This run uses the ASAP7 PDK with modified .lib files. The gates' delay, capacitance and power values were changed, so the results differ from those of the original ASAP7. The other PDK files (.lef, .gds, wire RC) are unchanged.

<file path="src/rtl/seq_pattern_tx.sv">
// seq_pattern_tx: serial pattern transmitter. Sends a 1..8 bit pattern
// MSB-first. Each bit is held for div+1 clocks. Supports one-shot or
// continuous repeat. The line idles high.
// Optional feature macro: SEQ_TX_SEG_EN. When it is defined, a registered
// 7-segment digit shows the bits remaining. When it is undefined, seg is 0.
// The "repeat" port is named repeat_mode because repeat is a reserved word.
module seq_pattern_tx #(
   parameter int DIV_W = 8
) (
   input  logic             clk,
   input  logic             reset,
   input  logic             start,
   input  logic             abort,
   input  logic [7:0]       pattern,
   input  logic [2:0]       len,
   input  logic             repeat_mode,
   input  logic [DIV_W-1:0] div,
   output logic             tx_bit,
   output logic             tx_valid,
   output logic             busy,
   output logic             done,
   output logic [7:0]       seg
);

   localparam logic [0:0] S_IDLE = 1'b0;
   localparam logic [0:0] S_SEND = 1'b1;

   logic [0:0]       state, state_n;
   logic [7:0]       pat_q;
   logic [2:0]       len_q;
   logic             rep_q;
   logic [DIV_W-1:0] div_q;
   logic [2:0]       idx, idx_n;
   logic [DIV_W-1:0] cnt, cnt_n;
   logic             load, fin, bit_n;

   // next-state: accept start, advance period counter and bit index, abort wins
   always_comb begin
      state_n = state;
      idx_n   = idx;
      cnt_n   = cnt;
      load    = 1'b0;
      fin     = 1'b0;
      if (state == S_IDLE) begin
         if (start && !abort) begin
            load    = 1'b1;
            state_n = S_SEND;
            idx_n   = len;
            cnt_n   = '0;
         end
      end else if (abort) begin
         state_n = S_IDLE;
         idx_n   = 3'd0;
         cnt_n   = '0;
      end else if (cnt == div_q) begin
         cnt_n = '0;
         if (idx != 3'd0) begin
            idx_n = idx - 3'd1;
         end else if (rep_q) begin
            idx_n = len_q;
         end else begin
            state_n = S_IDLE;
            fin     = 1'b1;
         end
      end else begin
         cnt_n = cnt + {{(DIV_W-1){1'b0}}, 1'b1};
      end
   end

   // The outputs are registered from next-state, so the first bit appears
   // in the cycle right after start is accepted.
   always_comb begin
      bit_n = load ? pattern[idx_n] : pat_q[idx_n];
   end

   // state, captured configuration and registered line outputs
   always_ff @(posedge clk) begin
      if (!reset) begin
         state    <= S_IDLE;
         pat_q    <= 8'h00;
         len_q    <= 3'd0;
         rep_q    <= 1'b0;
         div_q    <= '0;
         idx      <= 3'd0;
         cnt      <= '0;
         tx_bit   <= 1'b1;
         tx_valid <= 1'b0;
         busy     <= 1'b0;
         done     <= 1'b0;
      end else begin
         state <= state_n;
         idx   <= idx_n;
         cnt   <= cnt_n;
         if (load) begin
            pat_q <= pattern;
            len_q <= len;
            rep_q <= repeat_mode;
            div_q <= div;
         end
         tx_bit   <= (state_n == S_SEND) ? bit_n : 1'b1;
         tx_valid <= (state_n == S_SEND);
         busy     <= (state_n == S_SEND);
         done     <= fin;
      end
   end

`ifdef SEQ_TX_SEG_EN
   // bits remaining (index+1) to gfedcba digit code
   function automatic logic [6:0] digit(input logic [2:0] i);
      case (i)
         3'd0:    digit = 7'h06;
         3'd1:    digit = 7'h5B;
         3'd2:    digit = 7'h4F;
         3'd3:    digit = 7'h66;
         3'd4:    digit = 7'h6D;
         3'd5:    digit = 7'h7D;
         3'd6:    digit = 7'h07;
         default: digit = 7'h7F;
      endcase
   endfunction

   // segment register tracks the next index; dp lit while sending, "-" when idle
   always_ff @(posedge clk) begin
      if (!reset) begin
         seg <= 8'h40;
      end else begin
         seg <= (state_n == S_SEND) ? {1'b1, digit(idx_n)} : 8'h40;
      end
   end
`else
   assign seg = 8'h00;
`endif

endmodule

</file>
<file path="config.mk">
export PLATFORM = asap7
export DESIGN_NAME = seq_pattern_tx
export DESIGN_NICKNAME = d
export VERILOG_FILES = /design/src/rtl/seq_pattern_tx.sv
export SDC_FILE = /design/constraint.sdc
export NUM_CORES = 1
export LEC_CHECK = 0
export BUFFER_PORTS_ARGS = -buffer_cell BUFx2_ASAP7_75t_R
export CAP_MARGIN = 20
export CORE_MARGIN = 1.5
export CORE_UTILIZATION = 45
export CORNER = TC
export CTS_CLUSTER_SIZE = 20
export DETAILED_ROUTE_END_ITERATION = 8
export PLACE_DENSITY_LB_ADDON = 0.2
export SLEW_MARGIN = 40
export SYNTH_ARGS = -nofsm -noshare
export SYNTH_HDL_FRONTEND = slang
export SYNTH_SLANG_ARGS = --single-unit
export TC_NLDM_LIB_FILES = /design/modified/asap7sc7p5t_AO_RVT_TT_nldm_211120.lib /design/modified/asap7sc7p5t_INVBUF_RVT_TT_nldm_220122.lib /design/modified/asap7sc7p5t_OA_RVT_TT_nldm_211120.lib /design/modified/asap7sc7p5t_SIMPLE_RVT_TT_nldm_211120.lib /design/modified/asap7sc7p5t_SEQ_RVT_TT_nldm_220123.lib
</file>
<file path="constraint.sdc">
# times in ps, capacitances in fF
create_clock -name clk -period 228 [get_ports clk]
set_input_delay 0 -clock clk [delete_from_list [all_inputs] [get_ports clk]]
set_output_delay 0 -clock clk [all_outputs]
set_load 5 [all_outputs]
</file>
<file path="asap7_excerpts/config.mk">
# From asap7/config.mk (excerpt)
# The design's config.mk overrides what is set with ?=.
export DONT_USE_CELLS          = *x1p*_ASAP7* *xp*_ASAP7*
export DONT_USE_CELLS          += SDF* ICG*
export MIN_ROUTING_LAYER       ?= M2
export MIN_CLK_ROUTING_LAYER   ?= M4
export MAX_ROUTING_LAYER       ?= M7
</file>
<file path="asap7_excerpts/tech.lef">
# From asap7/lef/asap7_tech_1x_201209.lef (excerpt)
LAYER M1
  TYPE ROUTING ;
  DIRECTION VERTICAL ;
  PITCH 0.036 ;
  WIDTH 0.018 ;
END M1
LAYER M2
  TYPE ROUTING ;
  DIRECTION HORIZONTAL ;
  WIDTH 0.018 ;
  PITCH 0.045 0.036 ;
END M2
LAYER M3
  TYPE ROUTING ;
  DIRECTION VERTICAL ;
  PITCH 0.036 ;
  WIDTH 0.018 ;
END M3
LAYER M4
  TYPE ROUTING ;
  DIRECTION HORIZONTAL ;
  PITCH 0.048 ;
  WIDTH 0.024 ;
END M4
LAYER M5
  TYPE ROUTING ;
  DIRECTION VERTICAL ;
  PITCH 0.048 ;
  WIDTH 0.024 ;
END M5
LAYER M6
  TYPE ROUTING ;
  DIRECTION HORIZONTAL ;
  PITCH 0.064 ;
  WIDTH 0.032 ;
END M6
LAYER M7
  TYPE ROUTING ;
  DIRECTION VERTICAL ;
  PITCH 0.064 ;
  WIDTH 0.032 ;
  TYPE ROUTING ;
  DIRECTION VERTICAL ;
END M7
# From asap7/lef/asap7sc7p5t_28_R_1x_220121a.lef (excerpt)
SITE asap7sc7p5t
  CLASS CORE ;
  SIZE 0.054 BY 0.270 ;
END asap7sc7p5t
</file>
<file path="asap7_excerpts/setRC.tcl">
# From asap7/setRC.tcl (excerpt)
# kohm/um and fF/um, for estimates until the routed wires are extracted.
set_layer_rc -layer M2 -resistance 4.62311E-02 -capacitance 1.84542E-01
set_layer_rc -layer M3 -resistance 3.63251E-02 -capacitance 1.53955E-01
set_layer_rc -layer M4 -resistance 2.03083E-02 -capacitance 1.89434E-01
set_layer_rc -layer M5 -resistance 1.93005E-02 -capacitance 1.71593E-01
set_layer_rc -layer M6 -resistance 1.18619E-02 -capacitance 1.76146E-01
set_layer_rc -layer M7 -resistance 1.25311E-02 -capacitance 1.47030E-01
set_wire_rc -signal -resistance 3.23151E-02 -capacitance 1.73323E-01
set_wire_rc -clock -resistance 5.13971E-02 -capacitance 1.44549E-01
</file>
<file path="asap7_excerpts/modified/cells.lib">
/* modified .lib: these are not the original PDK's values */
/* An excerpt, not the whole library; the values are the modified ones that the flow read. It holds,
   for a selection of cell families, the type with the most instances after synthesis of run 1. Some
   cells of the worst setup path after synthesis of run 1 are included. Some of that path's arcs
   have their delay table, with only the index points near the path's slews and loads. Of an arc's
   conditions, only those that set its delay on the path are kept. The other tables are samples, cut
   to their first index points. Units and nominal conditions, the same in each file, are given once.
   Other cells, attributes and tables are omitted. */
/* /design/modified/asap7sc7p5t_AO_RVT_TT_nldm_211120.lib (modified) */
library (asap7sc7p5t_AO_RVT_TT_nldm_211120) {
  delay_model : table_lookup;
  capacitive_load_unit (1,ff);
  leakage_power_unit : "1pW";
  time_unit : "1ps";
  voltage_unit : "1V";
  nom_voltage : 0.7;
  lu_table_template (delay_template_7x7_x1) {
    variable_1 : input_net_transition;
    variable_2 : total_output_net_capacitance;
  }
  cell (AO211x2_ASAP7_75t_R) {
    area : 0.23328;
    pin (Y) {
      direction : output;
      function : "(A1 * A2) + (B) + (C)";
      timing () {
        related_pin : "B";
        timing_sense : positive_unate;
        timing_type : combinational;
        when : "(A1 * !A2 * !C)";
        cell_fall (delay_template_7x7_x1) {
          index_1 ("5, 10");
          index_2 ("1.44, 2.88");
          values ( \
            "24.6073, 28.199", \
            "25.9413, 29.5461" \
          );
        }
      }
    }
    pin (A1) {
      direction : input;
      capacitance : 0.768954;
    }
    pin (A2) {
      direction : input;
      capacitance : 0.724531;
    }
    pin (B) {
      direction : input;
      capacitance : 0.697114;
    }
    pin (C) {
      direction : input;
      capacitance : 0.730889;
    }
  }
  cell (AOI22x1_ASAP7_75t_R) {
    area : 0.1458;
    leakage_power () {
      value : 211.61;
    }
    pin (Y) {
      direction : output;
      function : "(!A1 * !B1) + (!A1 * !B2) + (!A2 * !B1) + (!A2 * !B2)";
    }
    pin (A1) {
      direction : input;
      capacitance : 0.910563;
    }
    pin (A2) {
      direction : input;
      capacitance : 1.02465;
    }
    pin (B1) {
      direction : input;
      capacitance : 0.830837;
    }
    pin (B2) {
      direction : input;
      capacitance : 0.953148;
    }
  }
}
/* /design/modified/asap7sc7p5t_INVBUF_RVT_TT_nldm_220122.lib (modified) */
library (asap7sc7p5t_INVBUF_RVT_TT_nldm_211120) {
  lu_table_template (delay_template_7x7_x1) {
    variable_1 : input_net_transition;
    variable_2 : total_output_net_capacitance;
  }
  cell (BUFx2_ASAP7_75t_R) {
    area : 0.0729;
    leakage_power () {
      value : 145.976;
    }
    pin (Y) {
      direction : output;
      function : "A";
    }
    pin (A) {
      direction : input;
      capacitance : 0.464823;
    }
  }
  cell (BUFx6f_ASAP7_75t_R) {
    area : 0.1458;
    pin (Y) {
      direction : output;
      function : "A";
      timing () {
        related_pin : "A";
        timing_sense : positive_unate;
        timing_type : combinational;
        cell_fall (delay_template_7x7_x1) {
          index_1 ("5, 10, 20");
          index_2 ("2.88, 5.76");
          values ( \
            "9.19636, 10.5005", \
            "10.2578, 11.563", \
            "12.331, 13.6178" \
          );
        }
      }
    }
    pin (A) {
      direction : input;
      capacitance : 1.0465;
    }
  }
  cell (INVx1_ASAP7_75t_R) {
    area : 0.04374;
    leakage_power () {
      value : 88.5047;
    }
    pin (Y) {
      direction : output;
      function : "!A";
      timing () {
        related_pin : "A";
        timing_sense : negative_unate;
        timing_type : combinational;
        cell_rise (delay_template_7x7_x1) {
          index_1 ("5, 10, 20");
          index_2 ("0.72, 1.44");
          values ( \
            "4.69686, 6.69205", \
            "5.91556, 7.89881", \
            "7.88338, 10.3826" \
          );
        }
      }
    }
    pin (A) {
      direction : input;
      capacitance : 0.731515;
    }
  }
}
/* /design/modified/asap7sc7p5t_OA_RVT_TT_nldm_211120.lib (modified) */
library (asap7sc7p5t_OA_RVT_TT_nldm_211120) {
  lu_table_template (delay_template_7x7_x1) {
    variable_1 : input_net_transition;
    variable_2 : total_output_net_capacitance;
  }
  power_lut_template (power_template_7x7_x1) {
    variable_1 : input_transition_time;
    variable_2 : total_output_net_capacitance;
  }
  cell (OA211x2_ASAP7_75t_R) {
    area : 0.11664;
    leakage_power () {
      value : 302.632;
    }
    pin (Y) {
      direction : output;
      function : "(A1 * B * C) + (A2 * B * C)";
      internal_power () {
        related_pin : "C";
        when : "(!A1 * A2 * B)";
        rise_power (power_template_7x7_x1) {
          index_1 ("5, 10");
          index_2 ("1.44, 2.88, 5.76");
          values ( \
            "0.140487, 0.145102, 0.150998", \
            "0.139016, 0.143734, 0.150035" \
          );
        }
      }
    }
    pin (A1) {
      direction : input;
      capacitance : 0.58571;
    }
    pin (A2) {
      direction : input;
      capacitance : 0.62029;
    }
    pin (B) {
      direction : input;
      capacitance : 0.472574;
    }
    pin (C) {
      direction : input;
      capacitance : 0.485345;
    }
  }
  cell (OA31x2_ASAP7_75t_R) {
    area : 0.2187;
    pin (Y) {
      direction : output;
      function : "(A1 * B1) + (A2 * B1) + (A3 * B1)";
      timing () {
        related_pin : "B1";
        timing_sense : positive_unate;
        timing_type : combinational;
        when : "(A1 * !A2 * !A3)";
        cell_fall (delay_template_7x7_x1) {
          index_1 ("5, 10");
          index_2 ("1.44, 2.88, 5.76");
          values ( \
            "20.6844, 23.9153, 28.9297", \
            "21.9556, 25.1844, 30.199" \
          );
        }
      }
    }
    pin (A1) {
      direction : input;
      capacitance : 1.05811;
    }
    pin (A2) {
      direction : input;
      capacitance : 1.06358;
    }
    pin (A3) {
      direction : input;
      capacitance : 1.27637;
    }
    pin (B1) {
      direction : input;
      capacitance : 0.60216;
    }
  }
}
/* /design/modified/asap7sc7p5t_SIMPLE_RVT_TT_nldm_211120.lib (modified) */
library (asap7sc7p5t_SIMPLE_RVT_TT_nldm_211120) {
  lu_table_template (delay_template_7x7_x1) {
    variable_1 : input_net_transition;
    variable_2 : total_output_net_capacitance;
  }
  power_lut_template (power_template_7x7_x1) {
    variable_1 : input_transition_time;
    variable_2 : total_output_net_capacitance;
  }
  cell (AND3x1_ASAP7_75t_R) {
    area : 0.08748;
    leakage_power () {
      value : 139.049;
    }
    pin (Y) {
      direction : output;
      function : "(A * B * C)";
      timing () {
        related_pin : "A";
        timing_sense : positive_unate;
        timing_type : combinational;
        cell_rise (delay_template_7x7_x1) {
          index_1 ("5, 10");
          index_2 ("0.72, 1.44, 2.88");
          values ( \
            "14.8942, 17.4662, 21.8649", \
            "15.7753, 18.3795, 22.7276" \
          );
        }
      }
    }
    pin (A) {
      direction : input;
      capacitance : 0.560267;
    }
    pin (B) {
      direction : input;
      capacitance : 0.525364;
    }
    pin (C) {
      direction : input;
      capacitance : 0.524675;
    }
  }
  cell (NAND2x1_ASAP7_75t_R) {
    area : 0.08748;
    leakage_power () {
      value : 93.0602;
    }
    pin (Y) {
      direction : output;
      function : "(!A) + (!B)";
      timing () {
        related_pin : "A";
        timing_sense : negative_unate;
        timing_type : combinational;
        cell_rise (delay_template_7x7_x1) {
          index_1 ("5, 10");
          index_2 ("0.72, 1.44");
          values ( \
            "5.91495, 7.60454", \
            "6.89272, 8.63778" \
          );
        }
      }
      internal_power () {
        related_pin : "B";
        rise_power (power_template_7x7_x1) {
          index_1 ("5, 10, 20");
          index_2 ("0.72, 1.44, 2.88");
          values ( \
            "0.116337, 0.120965, 0.124713", \
            "0.11176, 0.115386, 0.11958", \
            "0.107233, 0.109991, 0.11417" \
          );
        }
      }
    }
    pin (A) {
      direction : input;
      capacitance : 1.0991;
    }
    pin (B) {
      direction : input;
      capacitance : 1.09927;
    }
  }
  cell (NOR2x1_ASAP7_75t_R) {
    area : 0.08748;
    leakage_power () {
      value : 149.354;
    }
    pin (Y) {
      direction : output;
      function : "(!A * !B)";
      timing () {
        related_pin : "A";
        timing_sense : negative_unate;
        timing_type : combinational;
        cell_rise (delay_template_7x7_x1) {
          index_1 ("5, 10");
          index_2 ("0.72, 1.44");
          values ( \
            "8.16661, 10.6354", \
            "9.48967, 11.9779" \
          );
        }
      }
    }
    pin (A) {
      direction : input;
      capacitance : 1.02139;
    }
    pin (B) {
      direction : input;
      capacitance : 1.03752;
    }
  }
  cell (OR3x1_ASAP7_75t_R) {
    area : 0.08748;
    leakage_power () {
      value : 119.532;
    }
    pin (Y) {
      direction : output;
      function : "(A) + (B) + (C)";
    }
    pin (A) {
      direction : input;
      capacitance : 0.496868;
    }
    pin (B) {
      direction : input;
      capacitance : 0.464572;
    }
    pin (C) {
      direction : input;
      capacitance : 0.464812;
    }
  }
  cell (OR4x1_ASAP7_75t_R) {
    area : 0.10206;
    pin (Y) {
      direction : output;
      function : "(A) + (B) + (C) + (D)";
      timing () {
        related_pin : "D";
        timing_sense : positive_unate;
        timing_type : combinational;
        cell_fall (delay_template_7x7_x1) {
          index_1 ("5, 10");
          index_2 ("0.72, 1.44, 2.88");
          values ( \
            "23.4714, 26.0767, 30.3", \
            "24.1181, 26.7154, 30.938" \
          );
        }
      }
    }
    pin (A) {
      direction : input;
      capacitance : 0.500787;
    }
    pin (B) {
      direction : input;
      capacitance : 0.463558;
    }
    pin (C) {
      direction : input;
      capacitance : 0.460133;
    }
    pin (D) {
      direction : input;
      capacitance : 0.476475;
    }
  }
  cell (TIELOx1_ASAP7_75t_R) {
    area : 0.04374;
    leakage_power () {
      value : 1.65559;
    }
    pin (L) {
      direction : output;
      function : "0";
    }
  }
  cell (XOR2x2_ASAP7_75t_R) {
    area : 0.16038;
    leakage_power () {
      value : 519.27;
    }
    pin (Y) {
      direction : output;
      function : "(A * !B) + (!A * B)";
      timing () {
        related_pin : "B";
        timing_sense : negative_unate;
        timing_type : combinational;
        when : "A";
        cell_fall (delay_template_7x7_x1) {
          index_1 ("20, 40");
          index_2 ("1.44, 2.88");
          values ( \
            "18.8398, 20.7239", \
            "20.9369, 22.8211" \
          );
        }
      }
    }
    pin (A) {
      direction : input;
      capacitance : 0.976087;
    }
    pin (B) {
      direction : input;
      capacitance : 1.03035;
    }
  }
}
/* /design/modified/asap7sc7p5t_SEQ_RVT_TT_nldm_220123.lib (modified) */
library (asap7sc7p5t_SEQ_RVT_TT_nldm_220123) {
  lu_table_template (delay_template_7x7) {
    variable_1 : input_net_transition;
    variable_2 : total_output_net_capacitance;
  }
  power_lut_template (passive_power_template_7x1) {
    variable_1 : input_transition_time;
  }
  cell (DFFHQNx1_ASAP7_75t_R) {
    area : 0.2916;
    leakage_power () {
      value : 303.253;
    }
    pin (QN) {
      direction : output;
      function : "IQN";
      timing () {
        related_pin : "CLK";
        timing_sense : non_unate;
        timing_type : rising_edge;
        cell_rise (delay_template_7x7) {
          index_1 ("5, 10");
          index_2 ("2.88, 5.76");
          values ( \
            "36.4139, 44.5315", \
            "37.471, 45.5875" \
          );
        }
      }
    }
    pin (CLK) {
      direction : input;
      capacitance : 0.598167;
      internal_power () {
        when : "(!D * !QN)";
        fall_power (passive_power_template_7x1) {
          index_1 ("5, 10, 20");
          values ( \
            "0.539407, 0.536181, 0.530636" \
          );
        }
      }
    }
    pin (D) {
      direction : input;
      capacitance : 0.704116;
    }
    ff (IQN,IQNN) {
      clocked_on : "CLK";
      next_state : "!D";
    }
  }
}
</file>
(results with the modified .lib)
# After elaboration in Yosys (flattened, before gate mapping)
# Index checks and enable logic that the tools add are counted.
[word_totals] ff_bits=34 latchBits=0 ramBits=0 romBits=0 out_inout_bits=12 memories=0
[op_classes] add_sub_neg=2 multipliers=0 n_div=0 magnitude_cmp=1 eq_ne=1 n_shift=0 muxes=23 bitwise=3 reduce_logical=6
[ops] cell="$mux W8" n=4
[ops] cell="$mux W3" n=6
[ops] cell="$mux W1" n=11
[ops] cell="$add A8 B1 Y8 const B" n=1
[ops] cell="$eq A8 B8 Y1" n=1
[ops] cell="$bmux W1 S3" n=2
[ops] cell="$reduce_or A5 Y1" n=1
[ops] cell="$lt A3 B4 Y1 const B" n=1
[ops] cell="$not A1 Y1" n=3
[ops] cell="$reduce_bool A3 Y1" n=1
[ops] cell="$sub A3 B1 Y3 const B" n=1
[ops] cell="$reduce_and A2 Y1" n=1
[ops] cell="$reduce_bool A2 Y1" n=1
[ops] cell="$logic_and A1 B1 Y1" n=1
[ops] cell="$logic_not A1 Y1" n=1

# Depth between registers and ports, before layout
# Gate-level depths: netlist of run 1.
[logic_depth] depth_word=8 depth_mapped=10 mapped_depth_nobuf=8

# Worst setup path before layout of run 1
# No wires, ideal clock.
[synth_path] kind="register to register" start="register cnt[1]" end="register tx_bit" setup_time_ps=13.0 arrival_ps=219.5 t_required_ps=215.0 setup_slack_ps=-4.5 path_stages_with_launch=10 n_path_buf=1 synth_period_minus_slack_ps=232.5 path_cell_list="DFFHQNx1 XOR2x2 OR4x1 OA211x2 OR2x2 BUFx6f OA222x2 AO211x2 OA31x2 AOI22x1"
[synth_via] elab_chain_cells=7 word_cells_on_any_way=13 classes_between="eq/ne: 1; mux: 11; reduce/logical: 1"
[synth_lines] element="from (decl)" line_no="34" source="logic [DIV_W-1:0] cnt, cnt_n;"
[synth_lines] element="from (signal assigned)" line_no="93" source="cnt <= cnt_n;"
[synth_lines] element="$eq A8 B8 Y1 (*)" line_no="55" source="end else if (cnt == div_q) begin"
[synth_lines] element="$mux W3" line_no="55"
[synth_lines] element="$mux W3" line_no="51" source="end else if (abort) begin"
[synth_lines] element="$mux W3" line_no="44" source="if (state == S_IDLE) begin"
[synth_lines] element="$bmux W1 S3" line_no="73" source="bit_n = load ? pattern[idx_n] : pat_q[idx_n];"
[synth_lines] element="$mux W1 (not written as such)" line_no="73"
[synth_lines] element="$mux W1" line_no="73"
[synth_lines] element="to (signal assigned)" line_no="100" source="tx_bit <= (state_n == S_SEND) ? bit_n : 1'b1;"
[synth_lines] element="to (decl)" line_no="18" source="output logic tx_bit,"
# Every way passes the cells marked *; elsewhere a longest branch is shown, timed or not. The select of a mux whose other input is x is not followed.
# A chain may end at the register's enable or synchronous reset.

# Worst setup path after layout of run 1
[layout_path] start="register div_q[0]" end="register tx_bit"
[layout_via] elab_chain_cells=7 word_cells_on_any_way=13 classes_between="eq/ne: 1; mux: 11; reduce/logical: 1"
[layout_lines] element="from (decl)" line_no="32" source="logic [DIV_W-1:0] div_q;"
[layout_lines] element="from (signal assigned)" line_no="98" source="div_q <= div;"
[layout_lines] element="$eq A8 B8 Y1 (*)" line_no="55"
[layout_lines] element="$mux W3" line_no="55"
[layout_lines] element="$mux W3" line_no="51"
[layout_lines] element="$mux W3" line_no="44"
[layout_lines] element="$bmux W1 S3" line_no="73"
[layout_lines] element="$mux W1 (not written as such)" line_no="73"
[layout_lines] element="$mux W1" line_no="73"
# Marks and branches as above.

# Use of the excerpt's cells after synthesis of run 1
[synth_cell_usage] cell_type="DFFHQNx1" n=34 area_um2=9.914
[synth_cell_usage] cell_type="NAND2x1" n=29 area_um2=2.537
[synth_cell_usage] cell_type="OA211x2" n=23 area_um2=2.683
[synth_cell_usage] cell_type="BUFx2" n=17 area_um2=1.239
[synth_cell_usage] cell_type="INVx1" n=13 area_um2=0.569
[synth_cell_usage] cell_type="AND3x1" n=10 area_um2=0.875
[synth_cell_usage] cell_type="XOR2x2" n=9 area_um2=1.443
[synth_cell_usage] cell_type="OR3x1" n=9 area_um2=0.787
[synth_cell_usage] cell_type="OR4x1" n=8 area_um2=0.816
[synth_cell_usage] cell_type="NOR2x1" n=6 area_um2=0.525
[synth_cell_usage] cell_type="AOI22x1" n=3 area_um2=0.437
[synth_cell_usage] cell_type="OA31x2" n=2 area_um2=0.437
[synth_cell_usage] cell_type="BUFx6f" n=2 area_um2=0.292
[synth_cell_usage] cell_type="AO211x2" n=1 area_um2=0.233
[synth_cell_usage] cell_type="TIELOx1" n=1 area_um2=0.044
[synth_cell_usage] cell_type="types not in the excerpt (14)" n=48 area_um2=5.584
[synth_cell_usage] cell_type="all cells" n=215 area_um2=28.416

# Slew, load and delay along the worst setup path after synthesis of run 1
# No wires, ideal clock.
[synth_launch] kind="register to register" launch_clock_arrival_ps=0.0
[synth_path_arcs] cell_type="DFFHQNx1" pins="CLK->QN" edge_in_out="rise->rise" in_slew_ps=0.0 load_fF=3.98 arc_delay_ps=38.5
[synth_path_arcs] cell_type="XOR2x2" pins="B->Y" edge_in_out="rise->fall" in_slew_ps=28.2 load_fF=0.48 arc_delay_ps=18.4
[synth_path_arcs] cell_type="OR4x1" pins="D->Y" edge_in_out="fall->fall" in_slew_ps=5.5 load_fF=2.11 arc_delay_ps=28.1
[synth_path_arcs] cell_type="OA211x2" pins="A1->Y" edge_in_out="fall->fall" in_slew_ps=15.1 load_fF=2.20 arc_delay_ps=28.2
[synth_path_arcs] cell_type="OR2x2" pins="B->Y" edge_in_out="fall->fall" in_slew_ps=14.2 load_fF=1.05 arc_delay_ps=15.7
[synth_path_arcs] cell_type="BUFx6f" pins="A->Y" edge_in_out="fall->fall" in_slew_ps=6.3 load_fF=3.94 arc_delay_ps=10.0
[synth_path_arcs] cell_type="OA222x2" pins="C2->Y" edge_in_out="fall->fall" in_slew_ps=5.3 load_fF=0.70 arc_delay_ps=23.3
[synth_path_arcs] cell_type="AO211x2" pins="B->Y" edge_in_out="fall->fall" in_slew_ps=8.6 load_fF=0.59 arc_delay_ps=23.5
[synth_path_arcs] cell_type="OA31x2" pins="B1->Y" edge_in_out="fall->fall" in_slew_ps=8.2 load_fF=0.90 arc_delay_ps=20.3
[synth_path_arcs] cell_type="AOI22x1" pins="A1->Y" edge_in_out="fall->rise" in_slew_ps=9.0 load_fF=0.70 arc_delay_ps=13.6
[synth_path_end] arrival_ps=219.5 t_required_ps=215.0 setup_slack_ps=-4.5

(results with the modified .lib)
==> run_results.csv, run 1 <==
group,metric,value,unit
worst_setup_path,critPathTopFamily,"compound AO/OA/AOI/OAI gates",
finish,drive_above_1_share,52.3,%
grt,grt_usage,5.49,%
drt,wirelength,539,um
cts,clk_pin_slew,21,ps
outcome,status,"finished clean",
pwr,p_per_area,10800,nW/um^2
finish,area_delta_synth_final,24.3,%
worst_setup_path,rrSetupSlack,3,ps
worst_setup_path,slowest_delay,40,ps
worst_hold_path,holdPathStages,3,
synthesis,synth_top_cell_area_share,34.9,%
die,dieWidth,10.9,um
timing,slew_headroom,72.3,%
grt,m2_usage,13.0,%
drt,avgViaCountPerCell,6.09,
die,start_util,47.7,%
synthesis,synth_seq_area_share,34.9,%
synthesis,ys_types,29,
synthesis,syn_inst,215,
drt,first_iter_violations,16,
synthesis,synth_top_cell_by_area,"DFFHQNx1",
cts,root_buffer,"BUFx2",
finish,multi_input_area,16.4,sq um
synthesis,synth_area,28.4,sq um
synthesis,yosys-top-cells-area,"DFFHQNx1, OA211x2, NAND2x1, XOR2x2, XNOR2x2",
finish,antenna_cells,0,
synthesis,synthArstFlopShare,0,%
worst_hold_path,min_to,"div_q[1]$_SDFFE_PN0P_",
worst_setup_path,slowest_stage,"DFFHQNx1",
worst_setup_path,r2r_cells,8,
worst_setup_path,cp-end-kind,"register",
cts,cts-buffers-inserted,5,
worst_setup_path,r2r_start,"div_q[0]$_SDFFE_PN0P_",
die,die_area,120,sq um
drt,ant_nets,0,
worst_setup_path,path_class,"register to register",
worst_setup_path,crit_fanout,3,
drt,drt_pass1_iterations,3,
grt,gr-usage-m3,9.91,%
worst_setup_path,critPathBufInv,0,
timing,setup_viol,0,
grt,grt_max_degree,38,
pwr,design_power_total,0.000380,W
synthesis,yosys_warnings,1,
pwr,p_leak,44.9,nW
cts,clk_latency,29,ps
timing,fin_crit,225,ps
worst_setup_path,r2r_end,"tx_bit$_SDFF_PN1_",
place,io_buffer_count,27,
die,io_pins,36,
drt,num_vias,2053,
timing,hold_viol,0,
die,die_h,10.9,um
finish,layout_common_cells,"BUFx2, DFFHQNx1, NAND2x1",
timing,report.final.slew_viol_count,0,
timing,min_period_over_period,98.6,%
cts,clockBufferDepth,2,
cts,cts.sinks,34,
place,dp_hpwl,403,um
synthesis,synth_area_per_cell,0.132,sq um
synthesis,synth_seq_cells,34,
die,coreArea,59.6,sq um
flow_run,drv_cap,0,
drt,wl_per_cell,1.60,um
die,row_count,28,
grt,grt_first_pass_wirelength,884,um
timing,fmax,4450,MHz
worst_setup_path,arrival,250,ps
finish,nNetsFinal,305,
grt,grtUsagem4,2.05,%
timing,fin_skew,2.80,ps
grt,grt-ovfl-total,0,
drt,drc,0,
worst_setup_path,start_kind,"register",
finish,final_common_cell,"BUFx2",
finish,regArea,9.91,sq um
worst_hold_path,hold_start,"div[1]",
worst_setup_path,worst-endpoint-required,253,ps
pwr,ir_worst_vdd,2.87,mV
finish,fill_cells,334,
timing,tightestPinTransition,88.7,ps
place,place.gp.congestion,0.524,
finish,utilization,59.2,%
grt,grt_pass1_vias,1972,
synthesis,ys.flop_type,"DFFHQNx1",
worst_hold_path,min_path_type,"input port to register",
worst_setup_path,path_cells,"XNOR2x2 -> AND4x1 -> AND5x1 -> OA21x2 -> OA222x2 -> AO211x2 -> OA31x2 -> AOI22x1",
cts,cts_tree,"done",
cts,cts-htree-levels,2,
grt,grt-busiest-layer,"M2",
==> metal layers <==
layer / wire length (um) / part of all wire [%]
M2: 242 / 45
M3: 232 / 43
M4: 43 / 8.0
M5: 21 / 3.9
M6: 0 / 0
M7: 0 / 0
==> worst min-delay path: stages <==
cell     delay, ps
BUFx2            8
BUFx2            9
OA211x2         23
==> cells by family after synthesis <==
group                  count (synthesis)  share of synthesized area (%)
AO/OA/AOI/OAI                         43                           19.1
XOR/XNOR                              18                           10.2
buffers and inverters                 34                           8.00
flip-flops                            34                           34.9
other                                  1                          0.154
AND/OR/NAND/NOR                       85                           27.6
==> worst max-delay path by stage <==
| stage | from | to | slack [ps] | cells past startpoint |
|---|---|---|---|---|
| after floorplan | cnt[2]$_SDFFE_PN0P_ | tx_bit$_SDFF_PN1_ | -3 | 9 |
| after detailed placement | cnt[7]$_SDFFE_PN0P_ | tx_bit$_SDFF_PN1_ | 0.7 | 9 |
| after CTS | div_q[1]$_SDFFE_PN0P_ | tx_bit$_SDFF_PN1_ | 0.7 | 9 |
| after global placement | div_q[7]$_SDFFE_PN0P_ | tx_bit$_SDFF_PN1_ | 3 | 9 |
| final | div_q[0]$_SDFFE_PN0P_ | tx_bit$_SDFF_PN1_ | 3 | 8 |
| after global routing | div_q[1]$_SDFFE_PN0P_ | tx_bit$_SDFF_PN1_ | -0.4 | 9 |
==> layout make-up <==
| type | count | share of cell area, % |
|---|---|---|
| multi-input cells | 146 | 46.5 |
| flip-flops and latches | 34 | 28.1 |
| repair buffers | 73 | 16.5 |
| well taps | 56 | 4.62 |
| clock buffers | 7 | 1.69 |
| inverters | 13 | 1.61 |
| tie cells | 8 | 0.991 |
==> Yosys cell counts, types with 4 or more instances <==
master	instances
BUFx2	17
NOR2x1	6
AND4x1	4
AND2x2	9
OR3x1	9
NAND2x1	29
OR4x1	8
XOR2x2	9
DFFHQNx1	34
AND3x1	10
XNOR2x2	8
INVx1	13
OA21x2	7
OR2x2	5
OA211x2	23
==> timing repair <==
item / 4_1_cts / 5_1_grt
endpoints found under the setup margin: 0 / 1
setup buffers: 0 / 5
hold endpoints to repair: 19 / 0
hold buffers: 19 / 0
gates resized for setup: 0 / 3
==> power breakdown <==
group | internal, W | switching [W]
logic | 0.0000453 | 0.0000516
clock network | 0.0000331 | 0.0000635
registers | 0.000177 | 0.00000954
total | 0.000256 | 0.000125
==> metrics by stage <==
| stage | TNS [ps] | area, sq um | instances | worst slack [ps] | hold slack, ps |
|---|---|---|---|---|---|
| after floorplan | -3.41 | 28.7 | 222 | -3.41 | 13.1 |
| after global placement | 0 | 32.6 | 306 | 3.00 | 26.0 |
| after detailed placement | 0 | 32.6 | 306 | 0.678 | 26.1 |
| after CTS | 0 | 34.6 | 332 | 0.666 | 1.87 |
| after global routing | -0.356 | 35.3 | 337 | -0.356 | 1.06 |
| final | 0 | 35.3 | 337 | 3.24 | 2.61 |
==> flip-flops by register name, summed over array words and instances, names as in the netlist <==
register,cells
cnt,8
div_q,8
pat_q,8
idx,3
len_q,3
done,1
rep_q,1
state,1
tx_bit,1
Power figures use the tool's default switching activity.
==> inputs of run 2 (changes only) <==
- SKIP_LAST_GASP: unset -> 1
- clock period: 228 -> 250 ps (I/O delays scaled with it)
(results with the modified .lib)
==> run_results.csv, run 2 (same netlist as run 1, synthesis figures left out) <==
group,metric,value,unit
flow_run,drv_cap,0,
timing,tightestPinTransition,86.9,ps
finish,drive_above_1_share,47.7,%
grt,grt_usage,5.25,%
outcome,status,"finished clean",
timing,report.final.slew_viol_count,0,
grt,grt_first_pass_wirelength,833,um
timing,fin_crit,235,ps
pwr,power_frac_clock,25.9,%
worst_setup_path,worst-endpoint-required,270,ps
die,coreArea,59.6,sq um
pwr,p_leak,40.4,nW
finish,antenna_cells,0,
cts,post_cts_resized,0,
cts,clk_latency,30,ps
cts,root_buffer,"BUFx2",
die,die_area,120,sq um
finish,reg_top3,"cnt (8), div_q (8), pat_q (8)",
finish,nNetsFinal,284,
finish,fill_cells,314,
cts,clk_pin_slew,21,ps
drt,drt_pass1_iterations,3,
worst_setup_path,crit_fanout,5,
timing,setup_tns,0,ps
pwr,switchingPower,0.000111,W
timing,rsz0062_at_grt,"false",
worst_setup_path,slowest_stage,"DFFHQNx1",
place,place.gp.congestion,0.526,
finish,regArea,9.91,sq um
finish,multi_input_area,16.2,sq um
cts,cts-buffers-inserted,5,
die,start_util,47.7,%
worst_hold_path,min_path_type,"input port to register",
timing,setup_viol,0,
grt,grt-ovfl-total,0,
timing,hold_slack,1.83,ps
drt,first_iter_violations,34,
cts,cts_tree,"done",
pwr,swShare,32.7,%
pwr,p_per_area,10200,nW/um^2
timing,hold_viol,0,
timing,slew_headroom,72.8,%
pwr,internal-power,0.000228,W
drt,wl_per_cell,1.59,um
finish,area_delta_synth_final,16.6,%
finish,final_cells,316,
finish,final_common_cell,"BUFx2",
pwr,design_power_total,0.000339,W
worst_setup_path,arrival,255,ps
grt,grt_max_degree,38,
cts,cts.sinks,34,
drt,ant_nets,0,
cts,cts-htree-levels,2,
worst_setup_path,critPathTopFamily,"compound AO/OA/AOI/OAI gates",
worst_setup_path,critPathBufInv,0,
worst_setup_path,slowest_delay,44,ps
timing,min_period_over_period,94.0,%
pwr,ir_worst_vdd,2.35,mV
grt,grt_pass1_vias,1876,
worst_setup_path,start_kind,"register",
place,io_buffer_count,27,
die,row_count,28,
timing,fin_skew,3.17,ps
timing,fmax,4250,MHz
worst_setup_path,path_cells,"XOR2x2 -> OR4x1 -> OA211x2 -> OR2x2 -> OA222x2 -> AO211x2 -> OA31x2 -> AOI22x1",
finish,layout_common_cells,"BUFx2, DFFHQNx1, NAND2x1",
drt,avgViaCountPerCell,6.36,
drt,num_vias,2010,
worst_setup_path,cp-end-kind,"register",
worst_setup_path,path_class,"register to register",
place,dp_cells,290,
pwr,p_seq_share,50.3,%
place,dp_hpwl,376,um
cts,cts_setup_buffers,0,
die,die_h,10.9,um
die,io_pins,36,
cts,clockBufferDepth,2,
drt,wirelength,501,um
pwr,p_comb_share,23.8,%
finish,utilization,55.6,%
drt,drc,0,
die,dieWidth,10.9,um
## run 2: tightest hold or removal path: stages
cell and delay, ps:
BUFx2 8, BUFx2 9, OA211x2 23
## run 2: timing repair
item	4_1_cts	5_1_grt
setup endpoints to repair	0	0
hold buffers	19	0
hold endpoints to repair	19	0
## run 2: metal layers
layer | global-route usage [%] | wire (um) | up-vias
M2 | 12.4 | 225 | 1077
M5 | 2.63 | 22 | 0
M1 | - | - | 820
M3 | 8.85 | 207 | 97
M6 | 0 | 0 | 0
M7 | 0 | 0 | -
M4 | 1.98 | 45 | 16
## run 2: path summary, 6_finish.rpt
check / startpoint / endpoint / slack [ps] / cells past startpoint
max: cnt[2]$_SDFFE_PN0P_ / tx_bit$_SDFF_PN1_ / 15 / 8
min: div[2] / div_q[2]$_SDFFE_PN0P_ / 2 / 3
max reg2reg: cnt[2]$_SDFFE_PN0P_ / tx_bit$_SDFF_PN1_ / 15 / 8
min reg2reg: cnt[6]$_SDFFE_PN0P_ / cnt[6]$_SDFFE_PN0P_ / 47 / 2
## run 2: cell type report
cell class	count	area share, %
Clock buffer	7	1.80
Inverter	13	1.72
Tap cell	56	4.93
Tie cell	8	1.06
Sequential cell	34	29.9
Timing Repair Buffer	52	11.7
Multi-Input combinational cell	146	48.9
## run 2: power groups by stage
stage	Combinational, W	Sequential (W)	Clock, W
after floorplan	0.0000669	0.000175	0
after global placement	0.0000764	0.000176	0
after detailed placement	0.0000764	0.000176	0
after CTS	0.0000806	0.000171	0.0000888
after global routing	0.0000853	0.000171	0.0000937
final	0.0000806	0.000171	0.0000880
## run 2: through the flow
| stage | area (sq um) | setup WS, ps |
|---|---|---|
| 3_3_place_gp | 31.1 | 16.7 |
| 5_1_grt | 33.1 | 8.89 |
| 6_report | 33.1 | 14.9 |
| 3_5_place_dp | 31.1 | 15.0 |
| 4_1_cts | 33.1 | 15.0 |
| 2_1_floorplan | 28.7 | 17.5 |
==> inputs of run 3 (changes only) <==
- GPL_TIMING_DRIVEN: unset -> 0
(results with the modified .lib)
==> run_results.csv, run 3 (same netlist as run 1, synthesis figures left out) <==
group,metric,value,unit
outcome,status,"finished clean",
worst_setup_path,worst-endpoint-required,271,ps
finish,area_delta_synth_final,24.2,%
die,row_count,28,
finish,utilization,59.2,%
worst_setup_path,path_cells,"XOR2x2 -> OR4x1 -> OA211x2 -> OR2x2 -> BUFx6f -> OA222x2 -> AO211x2 -> OA31x2 -> AOI22x1",
worst_setup_path,slowest_stage,"DFFHQNx1",
finish,fill_cells,334,
drt,wl_m4,42,um
worst_setup_path,r2r_end,"tx_bit$_SDFF_PN1_",
finish,multi_input_area,16.2,sq um
worst_setup_path,arrival,263,ps
finish,final_cells,340,
cts,cts-htree-levels,2,
drt,drt_pass1_iterations,3,
drt,avgViaCountPerCell,6.15,
grt,grt_first_pass_wirelength,892,um
die,die_area,120,sq um
place,io_buffer_count,26,
die,io_pins,36,
cts,cts-buffers-inserted,5,
finish,nNetsFinal,307,
drt,wl_m3,224,um
worst_setup_path,r2r_cells,9,
drt,wirelength,548,um
timing,rsz0062_at_grt,"false",
finish,reg_top3,"cnt (8), div_q (8), pat_q (8)",
timing,fin_skew,3.27,ps
timing,fmax,4140,MHz
drt,drc,0,
die,start_util,47.7,%
drt,wl_per_cell,1.61,um
worst_setup_path,r2r_start,"cnt[4]$_SDFFE_PN0P_",
worst_setup_path,crit_fanout,5,
worst_setup_path,crit_path_end,"tx_bit$_SDFF_PN1_",
worst_setup_path,critPathTopFamily,"compound AO/OA/AOI/OAI gates",
drt,wl_m2,253,um
worst_setup_path,cp-end-kind,"register",
worst_setup_path,slowest_delay,44,ps
timing,setup_viol,0,
place,dp_hpwl,413,um
drt,num_vias,2092,
cts,clockBufferDepth,2,
timing,setup_tns,0,ps
flow_run,drv_cap,0,
cts,clk_latency,31,ps
place,place.gp.congestion,0.540,
worst_setup_path,rrSetupSlack,8,ps
grt,grt-ovfl-total,0,
timing,tightestPinTransition,47.3,ps
finish,antenna_cells,0,
timing,report.final.slew_viol_count,0,
drt,ant_nets,0,
die,die_h,10.9,um
die,dieWidth,10.9,um
place,dpl_cell_area,32.3,sq um
finish,stdcell_area,35.3,sq um
drt,top_layer_used,"M5",
finish,layout_common_cells,"BUFx2, DFFHQNx1, NAND2x1",
cts,clk_pin_slew,23,ps
die,coreArea,59.6,sq um
worst_setup_path,path_depth,9,
worst_setup_path,critPathBufInv,1,
grt,grt_max_degree,11,
timing,fin_crit,242,ps
place,dp_cells,304,
grt,grt_pass1_vias,1937,
timing,slew_headroom,85.2,%
cts,cts_tree,"done",
worst_setup_path,start_kind,"register",
cts,cts.sinks,34,
drt,first_iter_violations,52,
pwr,p_leak,43.8,nW
worst_setup_path,cp-startpoint,"cnt[4]$_SDFFE_PN0P_",
worst_setup_path,path_class,"register to register",
finish,drive_above_1_share,52.1,%
pwr,ir_worst_vdd,2.34,mV
finish,regArea,9.91,sq um
pwr,design_power_total,0.000378,W
worst_hold_path,min_path_type,"input port to register",
timing,hold_viol,0,
pwr,p_per_area,10700,nW/um^2
grt,grt_usage,5.73,%
timing,min_period_over_period,96.7,%
cts,root_buffer,"BUFx2",
finish,final_common_cell,"BUFx2",
run 3: cell types whose count changed in the layout (fill, tap and decap cells not counted):
cell     change
BUFx3        -4
BUFx5        -1
BUFx6f       +2
BUFx16f      +1
BUFx10       +1
BUFx2       +25
run 3: through the flow:
step / hold slack [ps] / setup WS [ps]
after floorplan: 13.1 / 17.5
after global placement: 26.0 / 9.55
after detailed placement: 26.1 / 8.58
after CTS: 0.0721 / 8.27
after global routing: 0.0120 / 2.02
final: 0.872 / 8.27
run 3: per-layer routing:
metal	vias up	GRT usage, %
M7	-	0
M6	0	0
M5	0	2.83
M4	18	1.98
M3	84	9.48
M2	1123	13.9
M1	867	-
run 3: layout make-up:
type | instances | share of cell area (%)
Multi-Input combinational cell | 146 | 45.8
Sequential cell | 34 | 28.1
Timing Repair Buffer | 54 | 11.2
Buffer | 21 | 4.83
Tap cell | 56 | 4.63
Clock buffer | 8 | 2.85
Inverter | 13 | 1.61
Tie cell | 8 | 0.991
run 3: power by group:
part | internal [W] | switching [W] | leakage (nW)
logic | 0.0000399 | 0.0000472 | 32.4
clock network | 0.0000572 | 0.0000641 | 1.41
registers | 0.000161 | 0.00000809 | 10.0
total | 0.000258 | 0.000119 | 43.8
run 3: timing repair:
action | 4_1_cts | 5_1_grt
hold buffers | 20 | 8
setup buffers | 0 | 0
gates resized for setup | 0 | 0
endpoints found under the hold margin | 20 | 8
run 3: how the worst min path moves through the flow:
stage,from,to,slack (ps),cells past startpoint
CTS,repeat_mode,rep_q$_SDFFE_PN0P_,0.07,3
global placement,div[1],div_q[1]$_SDFFE_PN0P_,26,2
detailed placement,div[7],div_q[7]$_SDFFE_PN0P_,26,2
finish,div[4],div_q[4]$_SDFFE_PN0P_,0.9,3
floorplan,abort,done$_SDFF_PP0_,13,2
global route,div[4],div_q[4]$_SDFFE_PN0P_,0.01,3
run 3: worst register-to-register path, stage by stage, from the launching register on:
cell      delay [ps]
DFFHQNx1          44
XOR2x2            19
OR4x1             29
OA211x2           32
OR2x2             16
BUFx6f            10
OA222x2           24
AO211x2           24
OA31x2            21
AOI22x1           14
